<file path="src/rtl/msg_tx_scheduler_if.sv">
`default_nettype none
// ============================================================================
//  Module   : msg_tx_scheduler_if
//  Brief    : Per-channel length/data FIFO handshakes plus the shared transmit
//             port of the two-channel message scheduler.
//  Revision : 1.0 - initial release
// ============================================================================
interface msg_tx_scheduler_if;
    logic        LEN_EMPTY_0;
    logic        LEN_EMPTY_1;
    logic [7:0]  LEN_Q_0;
    logic [7:0]  LEN_Q_1;
    logic        LEN_RDREQ_0;
    logic        LEN_RDREQ_1;
    logic        DATA_EMPTY_0;
    logic        DATA_EMPTY_1;
    logic [15:0] DATA_Q_0;
    logic [15:0] DATA_Q_1;
    logic        DATA_RDREQ_0;
    logic        DATA_RDREQ_1;
    logic        TX_READY;
    logic [15:0] P_DATA_OUT;
    logic        P_ENA_OUT;

    // Scheduler side: consumes FIFO heads, drives pops and the transmit word.
    modport master (
        input  LEN_EMPTY_0, LEN_EMPTY_1, LEN_Q_0, LEN_Q_1,
        input  DATA_EMPTY_0, DATA_EMPTY_1, DATA_Q_0, DATA_Q_1,
        input  TX_READY,
        output LEN_RDREQ_0, LEN_RDREQ_1, DATA_RDREQ_0, DATA_RDREQ_1,
        output P_DATA_OUT, P_ENA_OUT
    );

    // FIFO / downstream side.
    modport slave (
        output LEN_EMPTY_0, LEN_EMPTY_1, LEN_Q_0, LEN_Q_1,
        output DATA_EMPTY_0, DATA_EMPTY_1, DATA_Q_0, DATA_Q_1,
        output TX_READY,
        input  LEN_RDREQ_0, LEN_RDREQ_1, DATA_RDREQ_0, DATA_RDREQ_1,
        input  P_DATA_OUT, P_ENA_OUT
    );
endinterface
`default_nettype wire

</file>
<file path="src/rtl/msg_tx_scheduler.sv">
`default_nettype none
// ============================================================================
//  Module   : msg_tx_scheduler
//  Brief    : Round-robin two-channel message scheduler with idle gap between
//             messages; streams whole messages from length/data FIFO pairs.
//  Revision : 1.0 - initial release
// ============================================================================
module msg_tx_scheduler #(
    parameter int unsigned GAP_CYCLES = 2
) (
    input  logic               CLK,
    input  logic               RST,
    msg_tx_scheduler_if.master bus,
    output logic               CUR_CH,
    output logic               BUSY,
    output logic [7:0]         msg_counter,
    output logic               UNDERRUN,
    output logic               LEN_ERR,
    output logic [1:0]         state_mon
);

    localparam int unsigned c_gap_w = ($clog2(GAP_CYCLES + 1) > 0) ? $clog2(GAP_CYCLES + 1) : 1;
    localparam logic [c_gap_w-1:0] c_gap_last = c_gap_w'(GAP_CYCLES - 1);
    localparam bit c_has_gap = (GAP_CYCLES > 0);

    localparam logic [1:0] c_idle = 2'd0;
    localparam logic [1:0] c_send = 2'd1;
    localparam logic [1:0] c_gap  = 2'd2;

    logic [1:0]         state_q, state_d;
    logic               last_ch_q, last_ch_d;
    logic               cur_ch_q, cur_ch_d;
    logic [7:0]         remaining_q, remaining_d;
    logic [c_gap_w-1:0] gap_cnt_q, gap_cnt_d;
    logic [15:0]        p_data_q, p_data_d;
    logic               p_ena_q, p_ena_d;
    logic [7:0]         msg_cnt_q, msg_cnt_d;
    logic               underrun_q, underrun_d;
    logic               len_err_q, len_err_d;

    logic               w_pend0;
    logic               w_pend1;
    logic               w_sel;
    logic [7:0]         w_sel_len;
    logic               w_cur_empty;
    logic [15:0]        w_cur_data;
    logic               w_len_pop;
    logic               w_data_pop;

    always_comb begin
        state_d     = state_q;
        last_ch_d   = last_ch_q;
        cur_ch_d    = cur_ch_q;
        remaining_d = remaining_q;
        gap_cnt_d   = gap_cnt_q;
        p_data_d    = p_data_q;
        p_ena_d     = 1'b0;
        msg_cnt_d   = msg_cnt_q;
        underrun_d  = underrun_q;
        len_err_d   = len_err_q;
        w_len_pop   = 1'b0;
        w_data_pop  = 1'b0;

        w_pend0     = ~bus.LEN_EMPTY_0;
        w_pend1     = ~bus.LEN_EMPTY_1;
        // On a tie the channel not served last wins; otherwise take whichever is pending.
        w_sel       = (w_pend0 && w_pend1) ? ~last_ch_q : w_pend1;
        w_sel_len   = w_sel ? bus.LEN_Q_1 : bus.LEN_Q_0;
        w_cur_empty = cur_ch_q ? bus.DATA_EMPTY_1 : bus.DATA_EMPTY_0;
        w_cur_data  = cur_ch_q ? bus.DATA_Q_1 : bus.DATA_Q_0;

        case (state_q)
            c_idle: begin
                if (w_pend0 || w_pend1) begin
                    w_len_pop   = 1'b1;
                    cur_ch_d    = w_sel;
                    last_ch_d   = w_sel;
                    remaining_d = w_sel_len;
                    gap_cnt_d   = '0;
                    if (w_sel_len == 8'd0) begin
                        len_err_d = 1'b1;
                        state_d   = c_has_gap ? c_gap : c_idle;
                    end else begin
                        state_d   = c_send;
                    end
                end
            end
            c_send: begin
                if (bus.TX_READY) begin
                    if (w_cur_empty) begin
                        underrun_d = 1'b1;
                    end else begin
                        w_data_pop  = 1'b1;
                        p_ena_d     = 1'b1;
                        p_data_d    = w_cur_data;
                        remaining_d = remaining_q - 8'd1;
                        if (remaining_q == 8'd1) begin
                            msg_cnt_d = msg_cnt_q + 8'd1;
                            gap_cnt_d = '0;
                            state_d   = c_has_gap ? c_gap : c_idle;
                        end
                    end
                end
            end
            c_gap: begin
                if (gap_cnt_q == c_gap_last) begin
                    state_d = c_idle;
                end else begin
                    gap_cnt_d = gap_cnt_q + 1'b1;
                end
            end
            default: begin
                state_d = c_idle;
            end
        endcase
    end

    always_ff @(posedge CLK) begin
        if (RST) begin
            state_q     <= c_idle;
            last_ch_q   <= 1'b1;
            cur_ch_q    <= 1'b0;
            remaining_q <= 8'd0;
            gap_cnt_q   <= '0;
            p_data_q    <= 16'd0;
            p_ena_q     <= 1'b0;
            msg_cnt_q   <= 8'd0;
            underrun_q  <= 1'b0;
            len_err_q   <= 1'b0;
        end else begin
            state_q     <= state_d;
            last_ch_q   <= last_ch_d;
            cur_ch_q    <= cur_ch_d;
            remaining_q <= remaining_d;
            gap_cnt_q   <= gap_cnt_d;
            p_data_q    <= p_data_d;
            p_ena_q     <= p_ena_d;
            msg_cnt_q   <= msg_cnt_d;
            underrun_q  <= underrun_d;
            len_err_q   <= len_err_d;
        end
    end

    // Pops are suppressed while reset is held so an aborted message loses no extra entry.
    assign bus.LEN_RDREQ_0  = w_len_pop  & ~w_sel    & ~RST;
    assign bus.LEN_RDREQ_1  = w_len_pop  &  w_sel    & ~RST;
    assign bus.DATA_RDREQ_0 = w_data_pop & ~cur_ch_q & ~RST;
    assign bus.DATA_RDREQ_1 = w_data_pop &  cur_ch_q & ~RST;
    assign bus.P_DATA_OUT   = p_data_q;
    assign bus.P_ENA_OUT    = p_ena_q;

    assign CUR_CH      = cur_ch_q;
    assign BUSY        = (state_q != c_idle);
    assign msg_counter = msg_cnt_q;
    assign UNDERRUN    = underrun_q;
    assign LEN_ERR     = len_err_q;
    assign state_mon   = state_q;

endmodule
`default_nettype wire

</file>
<file path="src/flat_wrapper.sv">
// flat-port wrapper written by rule: the top's interface ports become plain ports
module msg_tx_scheduler_flat 
#(
    parameter int unsigned GAP_CYCLES = 2
)
  (CLK, RST, CUR_CH, BUSY, msg_counter, UNDERRUN, LEN_ERR, state_mon, bus_LEN_EMPTY_0, bus_LEN_EMPTY_1, bus_LEN_Q_0, bus_LEN_Q_1, bus_DATA_EMPTY_0, bus_DATA_EMPTY_1, bus_DATA_Q_0, bus_DATA_Q_1, bus_TX_READY, bus_LEN_RDREQ_0, bus_LEN_RDREQ_1, bus_DATA_RDREQ_0, bus_DATA_RDREQ_1, bus_P_DATA_OUT, bus_P_ENA_OUT);
  msg_tx_scheduler_if bus_i ();
  input  logic CLK;
  input  logic RST;
  output logic CUR_CH;
  output logic BUSY;
  output logic [7:0] msg_counter;
  output logic UNDERRUN;
  output logic LEN_ERR;
  output logic [1:0] state_mon;
  input wire logic [$bits(bus_i.LEN_EMPTY_0)-1:0] bus_LEN_EMPTY_0;
  input wire logic [$bits(bus_i.LEN_EMPTY_1)-1:0] bus_LEN_EMPTY_1;
  input wire logic [$bits(bus_i.LEN_Q_0)-1:0] bus_LEN_Q_0;
  input wire logic [$bits(bus_i.LEN_Q_1)-1:0] bus_LEN_Q_1;
  input wire logic [$bits(bus_i.DATA_EMPTY_0)-1:0] bus_DATA_EMPTY_0;
  input wire logic [$bits(bus_i.DATA_EMPTY_1)-1:0] bus_DATA_EMPTY_1;
  input wire logic [$bits(bus_i.DATA_Q_0)-1:0] bus_DATA_Q_0;
  input wire logic [$bits(bus_i.DATA_Q_1)-1:0] bus_DATA_Q_1;
  input wire logic [$bits(bus_i.TX_READY)-1:0] bus_TX_READY;
  output wire logic [$bits(bus_i.LEN_RDREQ_0)-1:0] bus_LEN_RDREQ_0;
  output wire logic [$bits(bus_i.LEN_RDREQ_1)-1:0] bus_LEN_RDREQ_1;
  output wire logic [$bits(bus_i.DATA_RDREQ_0)-1:0] bus_DATA_RDREQ_0;
  output wire logic [$bits(bus_i.DATA_RDREQ_1)-1:0] bus_DATA_RDREQ_1;
  output wire logic [$bits(bus_i.P_DATA_OUT)-1:0] bus_P_DATA_OUT;
  output wire logic [$bits(bus_i.P_ENA_OUT)-1:0] bus_P_ENA_OUT;
  assign bus_i.LEN_EMPTY_0 = bus_LEN_EMPTY_0;
  assign bus_i.LEN_EMPTY_1 = bus_LEN_EMPTY_1;
  assign bus_i.LEN_Q_0 = bus_LEN_Q_0;
  assign bus_i.LEN_Q_1 = bus_LEN_Q_1;
  assign bus_i.DATA_EMPTY_0 = bus_DATA_EMPTY_0;
  assign bus_i.DATA_EMPTY_1 = bus_DATA_EMPTY_1;
  assign bus_i.DATA_Q_0 = bus_DATA_Q_0;
  assign bus_i.DATA_Q_1 = bus_DATA_Q_1;
  assign bus_i.TX_READY = bus_TX_READY;
  assign bus_LEN_RDREQ_0 = bus_i.LEN_RDREQ_0;
  assign bus_LEN_RDREQ_1 = bus_i.LEN_RDREQ_1;
  assign bus_DATA_RDREQ_0 = bus_i.DATA_RDREQ_0;
  assign bus_DATA_RDREQ_1 = bus_i.DATA_RDREQ_1;
  assign bus_P_DATA_OUT = bus_i.P_DATA_OUT;
  assign bus_P_ENA_OUT = bus_i.P_ENA_OUT;
  msg_tx_scheduler #(.GAP_CYCLES(GAP_CYCLES)) u_core (.CLK(CLK), .RST(RST), .bus(bus_i), .CUR_CH(CUR_CH), .BUSY(BUSY), .msg_counter(msg_counter), .UNDERRUN(UNDERRUN), .LEN_ERR(LEN_ERR), .state_mon(state_mon));
endmodule
</file>
<file path="config.mk">
export PLATFORM = ihp-sg13g2
export DESIGN_NAME = msg_tx_scheduler_flat
export DESIGN_NICKNAME = d
export VERILOG_FILES = /design/src/rtl/msg_tx_scheduler_if.sv /design/src/rtl/msg_tx_scheduler.sv /design/src/flat_wrapper.sv
export SDC_FILE = /design/constraint.sdc
export NUM_CORES = 1
export LEC_CHECK = 0
export BUFFER_PORTS_ARGS = -buffer_cell sg13g2_buf_2
export CORE_ASPECT_RATIO = 1.75
export CORE_MARGIN = 20
export CORE_UTILIZATION = 56
export DETAILED_ROUTE_END_ITERATION = 8
export GPL_TIMING_DRIVEN = 0
export PLACE_DENSITY = 0.88
export SYNTH_ARGS = -nofsm -noshare
export SYNTH_HDL_FRONTEND = slang
export SYNTH_SLANG_ARGS = --single-unit
</file>
<file path="constraint.sdc">
create_clock -name CLK -period 1.73 [get_ports CLK]
set_input_delay 0.0865 -clock CLK [delete_from_list [all_inputs] [get_ports CLK]]
set_output_delay 0.0865 -clock CLK [all_outputs]
set_load 0.02 [all_outputs]
</file>
-- Word level (Yosys, flattened, before mapping)
Index checks and enable logic that the tools add are counted.
W data, S select, Z words.
- bits in registers: 41
- latch bits: 0
- memory bits (writable): 0
- memory bits (read-only): 0
- input bits: 55
- output and inout port bits: 35
- word-level logic and storage cells: 79
- memories: 0
- add/sub/neg operators: 3
- $mul: 0
- div/mod/pow operators: 0
- magnitude comparators: 0
- equality and inequality tests: 10
- shift operators: 0
- muxes and demuxes: 26
- bitwise logic cells: 15
- reductions and logical operators: 15
- operators with widths (cell ; count):
    $mux W8 ; 4
    $mux W2 ; 11
    $mux W16 ; 1
    $pmux W8 S2 ; 1
    $pmux W2 S3 ; 2
    $reduce_and A3 Y1 ; 3
    $add A8 B1 Y8 const B ; 1
    $and A1 B1 Y1 ; 8
    $eq A8 B1 Y1 const B ; 1
    $logic_not A8 Y1 ; 1
    $reduce_and A4 Y1 ; 2
    $sub A8 B1 Y8 const B ; 1
    $mux W1 ; 7
    $not A1 Y1 ; 7
    $ne A2 B1 Y1 const B ; 3
    $ne A2 B2 Y1 const B ; 3
    $reduce_and A6 Y1 ; 1
    $reduce_and A5 Y1 ; 1
    $eq A2 B1 Y1 const B ; 2
    $reduce_bool A2 Y1 ; 2
    $reduce_bool A3 Y1 ; 1
    $add A2 B1 Y2 const B ; 1
    $eq A2 B2 Y1 const B ; 1
    $logic_not A2 Y1 ; 1
    other kinds (3) ; 3

-- Depth between registers and ports, before layout
Gate-level depths: netlist of the first run.
- word-level depth: 8
- gate-level depth with buffers: 8
- depth with buffers taken out: 5

-- Worst setup path after synthesis of the first run
OpenSTA, ideal clock, no wires.
- path kind: reg2out
- start: reg u_core.state_q[1] (netlist: u_core.state_mon[1])
- end: out bus_DATA_RDREQ_0
- data arrival time: 1.084 ns
- data required time: 1.643 ns
- path slack: 0.559 ns
- stages on the path, launching flop included: 7
- path buffers: 3
- path through: dfrbpq_1 buf_8 nand3b_1 or2_1 buf_4 buf_1 nor3_1
- longest elaborated chain between the ends: 4
- RTL lines (item ; RTL line ; source):
    from (decl) ; msg_tx_scheduler.sv:30 ; logic [1:0] state_q, state_d;
    from (signal assigned) ; msg_tx_scheduler.sv:120 ; state_q <= c_idle;
    from (signal assigned) ; msg_tx_scheduler.sv:131 ; state_q <= state_d;
    $eq A2 B1 Y1 ; msg_tx_scheduler.sv:72 ; case (state_q)
    $mux W1 ; msg_tx_scheduler.sv:72 ;
    $and A1 B1 Y1 (2 in a row) ; msg_tx_scheduler.sv:147 ; assign bus.DATA_RDREQ_0 = w_data_pop & ~cur_ch_q & ~RST;
    to (decl) ; flat_wrapper.sv:27 ; output wire logic [$bits(bus_i.DATA_RDREQ_0)-1:0] bus_DATA_RDREQ_0;
No other way between the ends.

-- Worst setup path after layout of the first run
- start: reg u_core.state_q[1] (netlist: u_core.state_mon[1])
- end: out bus_DATA_RDREQ_1
- longest elaborated chain between the ends: 4
- RTL lines (item ; RTL line ; source):
    $eq A2 B1 Y1 ; msg_tx_scheduler.sv:72 ;
    $mux W1 ; msg_tx_scheduler.sv:72 ;
    $and A1 B1 Y1 (2 in a row) ; msg_tx_scheduler.sv:148 ; assign bus.DATA_RDREQ_1 = w_data_pop & cur_ch_q & ~RST;
    to (decl) ; flat_wrapper.sv:28 ; output wire logic [$bits(bus_i.DATA_RDREQ_1)-1:0] bus_DATA_RDREQ_1;
No other way between the ends.

==> results of run 1 <==
==> flip-flops by register name, indices dropped and copies added (netlist names) <==
signal	cells
u_core.bus.P_DATA_OUT	16
u_core.msg_counter	8
u_core.remaining_q	8
u_core.gap_cnt_q	2
u_core.state_mon	2
u_core.CUR_CH	1
u_core.LEN_ERR	1
u_core.UNDERRUN	1
u_core.bus.P_ENA_OUT	1
u_core.last_ch_q	1
==> synthesized netlist by cell type (all sizes together) <==
library cell  count
dfrbpq           41
or2               7
xnor2             3
nor2b             3
or4               2
nor4             13
mux2             23
a221oi            3
tiehi             1
a21oi            15
or3               4
nand3b            1
buf              15
nand2b            7
a21o              1
nand3             5
xor2              5
a22oi             5
nand2             8
and2              6
o21ai            13
nor3             22
nand4             1
inv              10
nor2             55
==> power breakdown <==
| group | internal, W | switching (W) | total, W |
|---|---|---|---|
| registers | 0.00136 | 0.0000312 | 0.00139 |
| logic | 0.000196 | 0.000226 | 0.000422 |
| clock network | 0.000203 | 0.000220 | 0.000423 |
==> path summary, 6_finish.rpt <==
check,depth (start not counted),to
max reg2reg,11,u_core.state_mon[1]$_SDFFE_PP0P_
min,2,u_core.bus.P_ENA_OUT$_SDFF_PP0_
max,11,bus_DATA_RDREQ_1
min reg2reg,2,u_core.UNDERRUN$_SDFFE_PP0P_
==> cells by family after synthesis <==
kind of cell | Yosys count
other cells | 1
compound gates | 37
xor+xnor | 8
mux | 23
flops | 41
buf+inv | 25
simple gates | 134
==> final cells by class <==
class	instances	area [µm²]	share of cell area, %
Buffer	15	142	2.50
Clock buffer	9	131	2.30
Timing Repair Buffer	102	918	16.2
Multi-Input combinational cell	202	2080	36.7
Sequential cell	41	2010	35.4
Clock inverter	7	38.1	0.672
Inverter	10	54.4	0.960
Tie cell	41	298	5.25
==> metal layers <==
| metal | vias to the layer above | share of wire [%] | track usage, % |
|---|---|---|---|
| Metal1 | 1235 | - | - |
| Metal2 | 1059 | 57 | 24.2 |
| Metal3 | 105 | 38 | 11.3 |
| Metal4 | 0 | 4.5 | 0 |
| Metal5 | - | 0 | 0 |
==> timing repair <==
action | 4_1_cts | 5_1_grt
setup buffers | 1 | 0
pin swaps | 0 | 0
resized for setup | 4 | 4
endpoints found under the setup margin | 2 | 2
==> metrics by stage <==
step                total power (W)  cell area, µm²  worst slack (ns)  util [%]  hold slack, ns
finish                      0.00224            5670            0.0852      78.7          0.0771
global route                0.00233            5670           0.00464      78.7          0.0811
CTS                         0.00224            5650            0.0247      78.4          0.0685
detailed placement          0.00182            5470            0.0517      75.9           0.287
global placement            0.00180            5380             0.431      74.6           0.280
floorplan                   0.00168            4580             0.559         -           0.233
==> worst reg2reg max path: cells and delay by family, from the launching register on <==
| family | cells | stage delay (ns) |
|---|---|---|
| compound gates | 3 | 0.26 |
| simple gates | 2 | 0.31 |
| buf+inv | 6 | 0.58 |
| flops | 1 | 0.19 |
==> impl_results.md, run 1 <==
* Yosys top cell by area: dfrbpq_1
* Vias in the first global route at 2,273
* Simple-gate share of the synthesized area at 27.5%
* Clock sink count at 41
* Row count at 29
* Slew Viols, Final at 0
* Register area share after synthesis at 46.8%
* Syn Inst Count at between 200 and 300
* Startpoint types: flip-flop
* # port buffers at 88
* Hold Crit Class: in2reg
* Finish-stage setup viols at 0
* Metal3 WL at 3770 µm
* CORE AREA at 7210 µm²
* F_max at 0.608 GHz
* Crit path largest cell delay at 0.19 ns
* Final Non-Filler Cells at roughly 430
* Setup TNS at 0 ns
* Die width at 106 µm
* XOR/XNOR Fraction of Synth Area at 2.71%
* Most common cell after layout, fill and taps aside: buf_2
* DR pass1 iterations at 4
* # diodes at 0
* Initial drt markers at 188
* Max-cap violations at 0
* Post-synthesis mux area share at 9.73%
* Antenna violations before repair at 0
* Die Span Y at approximately 160 µm
* DRT Wirelength at 9830 µm
* Yosys reg bits at 41
* Crit. Startpoint: u_core.state_mon[1]$_SDFFE_PP0P_
* Max-fanout violation count at 0
* Total grt overflow at 0
* Min Clock Period, post-route at approximately 1.6 ns
* Ranking of synthesized cells by area: dfrbpq_1, mux2_1, nor2_1
* Placed cells at between 400 and 500
* Die area at 16,500 µm²
* CP Cell Sequence: buf_8 -> buf_2 -> nand3b_1 -> or2_1 -> buf_4 -> buf_2 -> buf_4 -> buf_4 -> nor2_2 -> and2_1 -> buf_2
* Vias at about 2,400
* Layout fillers at 331
* Clock-pin slew on the worst setup and hold paths at 0.04 ns
* Total track usage at 8.47%
* Worst-path cell with the longest stage delay: dfrbpq_1
* Synth top area share at a little under half
* Status: finished, final reports clean
* Number of synthesis warnings at 1
* Clock Skew at 0.00287 ns
* First-pass GRT wire length at 15,100 µm
* CTS root buf: buf_4
* CP Buf/Inv Count at 7
* Tcrit/Tclk final at between 90% and 100%
* Area delta synth->final at 32.2%
* GP Congestion at 0.562
* Worst-Skew Late Latency at 0.22 ns
* Slew HR at between 80 and 90%
* WS Path Type: reg2out
* Vias/cell at 5.62
* R2R setup slack at 0.26 ns
* Number of H-tree levels at 3
* Largest net degree at the start of global routing at 9
* Worst Setup End Kind: output pin
* Initial core utilization at about three fifths
* Metal4 WL at 446 µm
* CTS buffer count at 9
* Worst Max-Slew Pin Slew at between 0.3 and 0.4 ns
* # IOs at 90
* Power Dens Cells at 395 nW/µm²
* Crit Path Max Fanout at 8
* Share of layout cells above drive strength 1 at 26.0%
* Min-delay src: RST
* Syn avg cell area at 15.9 µm²
* CTS tree: done
* Clock Tree Buf Depth at 2
* Leak at approximately 130 nW
* Launching point of the worst reg2reg path: u_core.state_mon[1]$_SDFFE_PP0P_
* Post-CTS Hold Fix Bufs at 0
* Top delay family on crit path: buffers and inverters
* Number of routed nets with antenna violations at 0
* Final hold vios at 0
* Tapcell count at 0
* Hpwl dp at a little over 8000 µm
* Worst vdd ir at 2.55 mV
* RSZ-0062 raised after global routing: false
* DRC errors left at 0
* Avg WL per Cell at ~23 µm
* Netlist Area Pre-Place at 4290 µm²
* CP Data Arrival Time at roughly 1.6 ns
* Largest family of logic cells by synthesized area: simple AND/OR/NAND/NOR gates
* Complex-gate fraction of the synthesized area at about 8.5%
* Metal2 wire length at approximately 5600 µm
* Layout net count at about 480
* Distinct cells, synth at 31
* Critical Path RT at 1.64 ns
* Commonest non-fill, non-tap cells in the layout: buf_2, nor2_1, dfrbpq_1, tiehi, mux2_1
No activity file was read; power rests on OpenSTA's default activity.
==> run 2, diff against run 1 <==
- CORE_UTILIZATION: 56 -> 40
- PLACE_DENSITY: 0.88 -> 0.66
==> impl_results.md, run 2 (same netlist as run 1, synthesis figures left out) <==
* Placed cells at 410 (unchanged)
* Slew Viols, Final at 0 (unchanged)
* Post-CTS Hold Fix Bufs at 0 (unchanged)
* Worst Setup End Kind: output pin
* Top delay family on crit path: buffers and inverters
* Reg2Reg Capture Point: u_core.bus.P_DATA_OUT[6]$_SDFFE_PP0P_
* Tcrit/Tclk final at 91.6% (-3.4 points)
* Avg WL per Cell at 23.8 µm (+3.5%)
* Row count at 35 (+21%)
* Number of H-tree levels at 3 (unchanged)
* Worst-path cell with the longest stage delay: dfrbpq_1
* Max-cap violations at 0 (unchanged)
* Share of layout cells above drive strength 1 at 25.8% (-0.23 points)
* Most common cell after layout, fill and taps aside: buf_2
* CP Cell Sequence: buf_8 -> buf_2 -> nand3b_1 -> or2_1 -> buf_4 -> buf_4 -> buf_4 -> buf_4 -> nor2_2 -> and2_1 -> buf_2
* Number of routed nets with antenna violations at 0 (unchanged)
* DR pass1 iterations at 4 (unchanged)
* Slew HR at 84.0% (-1.4 points)
* Launching point of the worst reg2reg path: u_core.state_mon[1]$_SDFFE_PP0P_
* Power Dens Cells at 395 nW/µm² (+0.19%)
* Hold Crit Class: in2reg
* Tapcell count at 0 (unchanged)
* Startpoint types: flip-flop
* Worst-Skew Late Latency at 0.23 ns (about the same)
* Max-fanout violation count at 0 (unchanged)
* Most frequent CP cell: buf_4
* Die area at 20,900 µm² (+27%)
* # diodes at 0 (unchanged)
* First-pass GRT wire length at 15,600 µm (+3.4%)
* Crit. Startpoint: u_core.state_mon[1]$_SDFFE_PP0P_
* Clock Tree Buf Depth at 2 (unchanged)
* Die width at 118 µm (+11%)
* Finish-stage setup viols at 0 (unchanged)
* Max reg flops at 16 (unchanged)
* Worst vdd ir at 4.21 mV (+65%)
* GP Congestion at 0.553 (-1.5%)
* CTS root buf: buf_4
* F_max at 0.631 GHz (+3.8%)
* Area delta synth->final at 32.2% (about the same)
* Hpwl dp at 8450 µm (+2.9%)
* DRC errors left at 0 (unchanged)
* Critical Path RT at 1.64 ns (about the same)
* Final hold vios at 0 (unchanged)
* Vias in the first global route at 2,306 (+1.5%)
* Commonest non-fill, non-tap cells in the layout: buf_2, nor2_1, dfrbpq_1, tiehi, mux2_1
* CORE AREA at 10,300 µm² (+43%)
* Clock Skew at 0.00628 ns (+0.00342 ns)
* Vias/cell at 5.30 (-5.6%)
* Cells on worst reg2reg path at 9 (-2)
* Leak at 307 nW (+150%)
* Initial core utilization at 41.7% (-18 points)
* R2R setup slack at 0.30 ns (+0.04 ns)
* Status: finished, final reports clean
* Min Clock Period, post-route at 1.59 ns (-0.0597 ns)
* Clock sink count at 41 (unchanged)
* Initial drt markers at 101 (-46%)
* Setup TNS at 0 ns (unchanged)
* # port buffers at 88 (unchanged)
* Antenna violations before repair at 0 (unchanged)
* Layout fillers at 624 (+89%)
* DRT Wirelength at 10,200 µm (+3.5%)
* CP Buf/Inv Count at 7 (unchanged)
* CP Data Arrival Time at 1.50 ns (-0.06 ns)
* Die Span Y at 177 µm (+14%)
* Clock-pin slew on the worst setup and hold paths at 0.04 ns (about the same)
* CTS tree: done
* Total track usage at 6.89% (-1.6 points)
* Worst Max-Slew Pin Slew at 0.401 ns (+0.0360 ns)
* Crit path to: bus_DATA_RDREQ_1
* Largest net degree at the start of global routing at 9 (unchanged)
* CTS buffer count at 9 (unchanged)
* RSZ-0062 raised after global routing: false
* Crit Path Max Fanout at 8 (unchanged)
* Layout net count at 477 (unchanged)
* Final Non-Filler Cells at 427 (unchanged)
* Crit path largest cell delay at 0.20 ns (about the same)
* Total grt overflow at 0 (unchanged)
* WS Path Type: reg2out
* CP Depth at 11 (unchanged)
* # IOs at 90 (unchanged)
* Vias at 2,264 (-5.6%)
## run 2: cell count changes in the layout (fill, tap and decap cells not counted)
| cell | change |
|---|---|
| buf_1 | +1 |
| buf_2 | -1 |
## run 2: worst register-to-register path, stage by stage, from the launching register on
cell and delay, ns:
dfrbpq_1 0.20, buf_8 0.08, buf_2 0.10, nand3b_1 0.14, buf_1 0.12, nor2_2 0.17
buf_1 0.14, buf_1 0.17, nor2_1 0.07, nor3_1 0.11
## run 2: timing repair
action | 4_1_cts | 5_1_grt
setup buffers | 1 | 0
resized for setup | 4 | 3
endpoints found under the hold margin | 0 | 0
endpoints found under the setup margin | 2 | 2
## run 2: final cells by class
class / count / area (µm²) / share of cell area, %
Sequential cell: 41 / 2010 / 35.4
Inverter: 10 / 54.4 / 0.960
Clock inverter: 7 / 38.1 / 0.672
Tie cell: 41 / 298 / 5.25
Multi-Input combinational cell: 202 / 2080 / 36.7
Timing Repair Buffer: 102 / 918 / 16.2
Buffer: 15 / 140 / 2.46
Clock buffer: 9 / 131 / 2.30
## run 2: how the worst min path moves through the flow
stage | slack (ns) | start | end | cells after the start
2_1_floorplan | 0.23 | bus_LEN_EMPTY_0 | u_core.last_ch_q$_SDFFE_PP1P_ | 2
3_3_place_gp | 0.28 | u_core.UNDERRUN$_SDFFE_PP0P_ | u_core.UNDERRUN$_SDFFE_PP0P_ | 2
3_5_place_dp | 0.28 | u_core.LEN_ERR$_SDFFE_PP0P_ | u_core.LEN_ERR$_SDFFE_PP0P_ | 2
4_1_cts | 0.07 | RST | u_core.bus.P_ENA_OUT$_SDFF_PP0_ | 2
5_1_grt | 0.07 | RST | u_core.bus.P_ENA_OUT$_SDFF_PP0_ | 2
6_report | 0.07 | RST | u_core.bus.P_ENA_OUT$_SDFF_PP0_ | 2
## run 2: metrics by stage
| step | power, W | hold slack, ns | area [µm²] | setup slack, ns | util, % |
|---|---|---|---|---|---|
| 2_1_floorplan | 0.00168 | 0.233 | 4580 | 0.559 | - |
| 6_report | 0.00224 | 0.0693 | 5670 | 0.145 | 55.1 |
| 3_3_place_gp | 0.00181 | 0.280 | 5380 | 0.424 | 52.3 |
| 4_1_cts | 0.00226 | 0.0689 | 5660 | 0.0295 | 55.0 |
| 3_5_place_dp | 0.00183 | 0.283 | 5470 | 0.0237 | 53.2 |
| 5_1_grt | 0.00235 | 0.0699 | 5670 | 0.0205 | 55.1 |
## run 2: metal layers
metal   GRT usage, %  up-vias  wire, µm
Metal2          19.2      988      5770
Metal4         0.137        0       319
Metal5             0        -         0
Metal1             -     1236         -
Metal3          9.49       40      4090
## run 2: power by group
group	internal (W)	total, W	switching (W)
registers	0.00136	0.00139	0.0000323
logic	0.000195	0.000418	0.000222
clock network	0.000203	0.000430	0.000226
total	0.00176	0.00224	0.000481
==> run 3, diff against run 2 <==
- SETUP_SLACK_MARGIN: default -> 0.5
==> impl_results.md, run 3 (same netlist as run 1, synthesis figures left out) <==
* Clock sink count at 41 (unchanged)
* Share of layout cells above drive strength 1 at 32.0% (+6.3 points)
* Die area at 20,900 µm² (unchanged)
* CTS buffer count at 9 (unchanged)
* Power Dens Cells at 373 nW/µm² (-5.6%)
* Initial core utilization at 41.7% (unchanged)
* Comb power frac at 22.6% (+4.0 points)
* Finish-stage setup viols at 0 (unchanged)
* Metal4 WL at 298 µm (-6.6%)
* Hpwl dp at 8450 µm (unchanged)
* Largest net degree at the start of global routing at 9 (unchanged)
* Clock network power share at 18.3% (-0.9 points)
* Worst Max-Slew Pin Slew at 0.239 ns (-0.162 ns)
* WS Path Type: reg2out
* Vias at 2,442 (+7.9%)
* Worst Setup End Kind: output pin
* Max-fanout violation count at 0 (unchanged)
* CP Data Arrival Time at 1.41 ns (-0.09 ns)
* Avg WL per Cell at 24.8 µm (+4.0%)
* Total track usage at 7.39% (+0.50 points)
* Startpoint types: flip-flop
* Placed cells at 410 (unchanged)
* Initial drt markers at 113 (+12%)
* NetSw at 0.000519 W (+7.9%)
* Vias in the first global route at 2,408 (+4.4%)
* Crit Path Max Fanout at 3 (-5)
* Setup TNS at 0 ns (unchanged)
* Worst-Skew Late Latency at 0.23 ns (about the same)
* Slew HR at 90.5% (+6.5 points)
* Worst vdd ir at 2.68 mV (-36%)
* Metal2 wire length at 6650 µm (+15%)
* Clock-pin slew on the worst setup and hold paths at 0.05 ns (about the same)
* Int Pwr at 0.00184 W (+4.8%)
* Antenna violations before repair at 0 (unchanged)
* Max-cap violations at 0 (unchanged)
* CORE AREA at 10,300 µm² (unchanged)
* # IOs at 90 (unchanged)
* Row count at 35 (unchanged)
* DRC errors left at 0 (unchanged)
* Die Span Y at 177 µm (unchanged)
* # diodes at 0 (unchanged)
* Final Non-Filler Cells at 456 (+6.8%)
* Metal3 WL at 4360 µm (+6.6%)
* Number of H-tree levels at 3 (unchanged)
* DRT Wirelength at 11,300 µm (+11%)
* Vias/cell at 5.36 (+1.0%)
* WHS at 0.0945 ns (+0.0252 ns)
* Max reg flops at 16 (unchanged)
* Clock Tree Buf Depth at 2 (unchanged)
* FF+latch area at 2010 µm² (about the same)
* Slew Viols, Final at 0 (unchanged)
* Post-CTS Hold Fix Bufs at 0 (unchanged)
* Status: finished, final reports clean
* Tapcell count at 0 (unchanged)
* F_max at 0.666 GHz (+5.6%)
* RSZ-0062 raised after global routing: true
* GP Congestion at 0.553 (unchanged)
* Layout net count at 506 (+6.1%)
* Seq pwr share at 59.0% (-3.2 points)
* Commonest non-fill, non-tap cells in the layout: buf_2, nor2_1, tiehi, dfrbpq_1, buf_1
* Tcrit/Tclk final at 86.8% (-4.8 points)
* Hold Crit Class: in2reg
* Final hold vios at 0 (unchanged)
* Total grt overflow at 0 (unchanged)
* Multi-input gate area in the final layout at 2160 µm² (+3.9%)
* # port buffers at 88 (unchanged)
* Number of routed nets with antenna violations at 0 (unchanged)
* Layout fillers at 576 (-7.7%)
* Net Sw Frac at 21.9% (+0.50 points)
* First-pass GRT wire length at 16,600 µm (+6.7%)
* Die width at 118 µm (unchanged)
* Min Clock Period, post-route at 1.50 ns (-0.0838 ns)
* Critical Path RT at 1.64 ns (about the same)
* DR pass1 iterations at 4 (unchanged)
* CTS root buf: buf_4
* Area delta synth->final at 47.7%
* Most common cell after layout, fill and taps aside: buf_2
* CTS tree: done
* Clock Skew at 0.00611 ns (-0.000171 ns)
* Leak at 284 nW (-7.8%)
run 3: changes by cell type in the layout (fill, tap and decap cells not counted), sizes merged:
cell,before,now
buf,126,155
run 3: area by class of cell:
| type | instances | area share [%] |
|---|---|---|
| buffer | 15 | 2.95 |
| timing repair buffer | 131 | 22.9 |
| tie | 41 | 4.70 |
| inverter | 10 | 0.860 |
| clock buffer | 9 | 2.06 |
| multi-input combinational | 202 | 34.2 |
| sequential | 41 | 31.7 |
| clock inverter | 7 | 0.602 |
run 3: repair_timing:
item,4_1_cts,5_1_grt
resized for setup,43,24
setup endpoints to repair,41,38
setup buffers,19,11
pin swaps,7,17
gates cloned,0,0
run 3: layer usage:
| metal | GRT usage (%) | part of all wire, % |
|---|---|---|
| Metal2 | 20.8 | 59 |
| Metal3 | 9.90 | 39 |
| Metal4 | 0.274 | 2.6 |
| Metal5 | 0 | 0 |
run 3: through the flow:
step | total power [W] | instance area, µm² | setup WS (ns) | utilization [%]
global placement | 0.00181 | 5380 | 0.424 | 52.3
CTS | 0.00234 | 6090 | 0.229 | 59.2
global route | 0.00247 | 6330 | 0.164 | 61.6
floorplan | 0.00168 | 4580 | 0.559 | -
detailed placement | 0.00183 | 5470 | 0.0237 | 53.2
finish | 0.00236 | 6330 | 0.229 | 61.6
run 3: critical path: stages (launching register included):
cell,delay (ns)
dfrbpq_2,0.20
buf_8,0.08
buf_16,0.07
nand3b_1,0.14
or2_1,0.15
buf_8,0.09
buf_16,0.07
buf_16,0.07
buf_16,0.07
nor2_2,0.05
and2_1,0.12
buf_8,0.09
run 3: final timing paths:
| kind | startpoint | endpoint | slack [ns] | cells after the start |
|---|---|---|---|---|
| worst max register to register | u_core.state_mon[1]$_SDFFE_PP0P_ | u_core.remaining_q[0]$_SDFFE_PP0P_ | 0.25 | 13 |
| worst min register to register | u_core.UNDERRUN$_SDFFE_PP0P_ | u_core.UNDERRUN$_SDFFE_PP0P_ | 0.29 | 2 |
| worst max-delay path | u_core.state_mon[1]$_SDFFE_PP0P_ | bus_DATA_RDREQ_1 | 0.23 | 11 |
| worst min-delay path | bus_LEN_EMPTY_0 | u_core.last_ch_q$_SDFFE_PP1P_ | 0.09 | 3 |
run 3: power groups by stage:
stage               sequential, W  clock (W)  combinational, W
finish                    0.00140   0.000433          0.000535
global route              0.00140   0.000488          0.000580
CTS                       0.00139   0.000448          0.000493
detailed placement        0.00141          0          0.000415
global placement          0.00141          0          0.000400
floorplan                 0.00142          0          0.000255
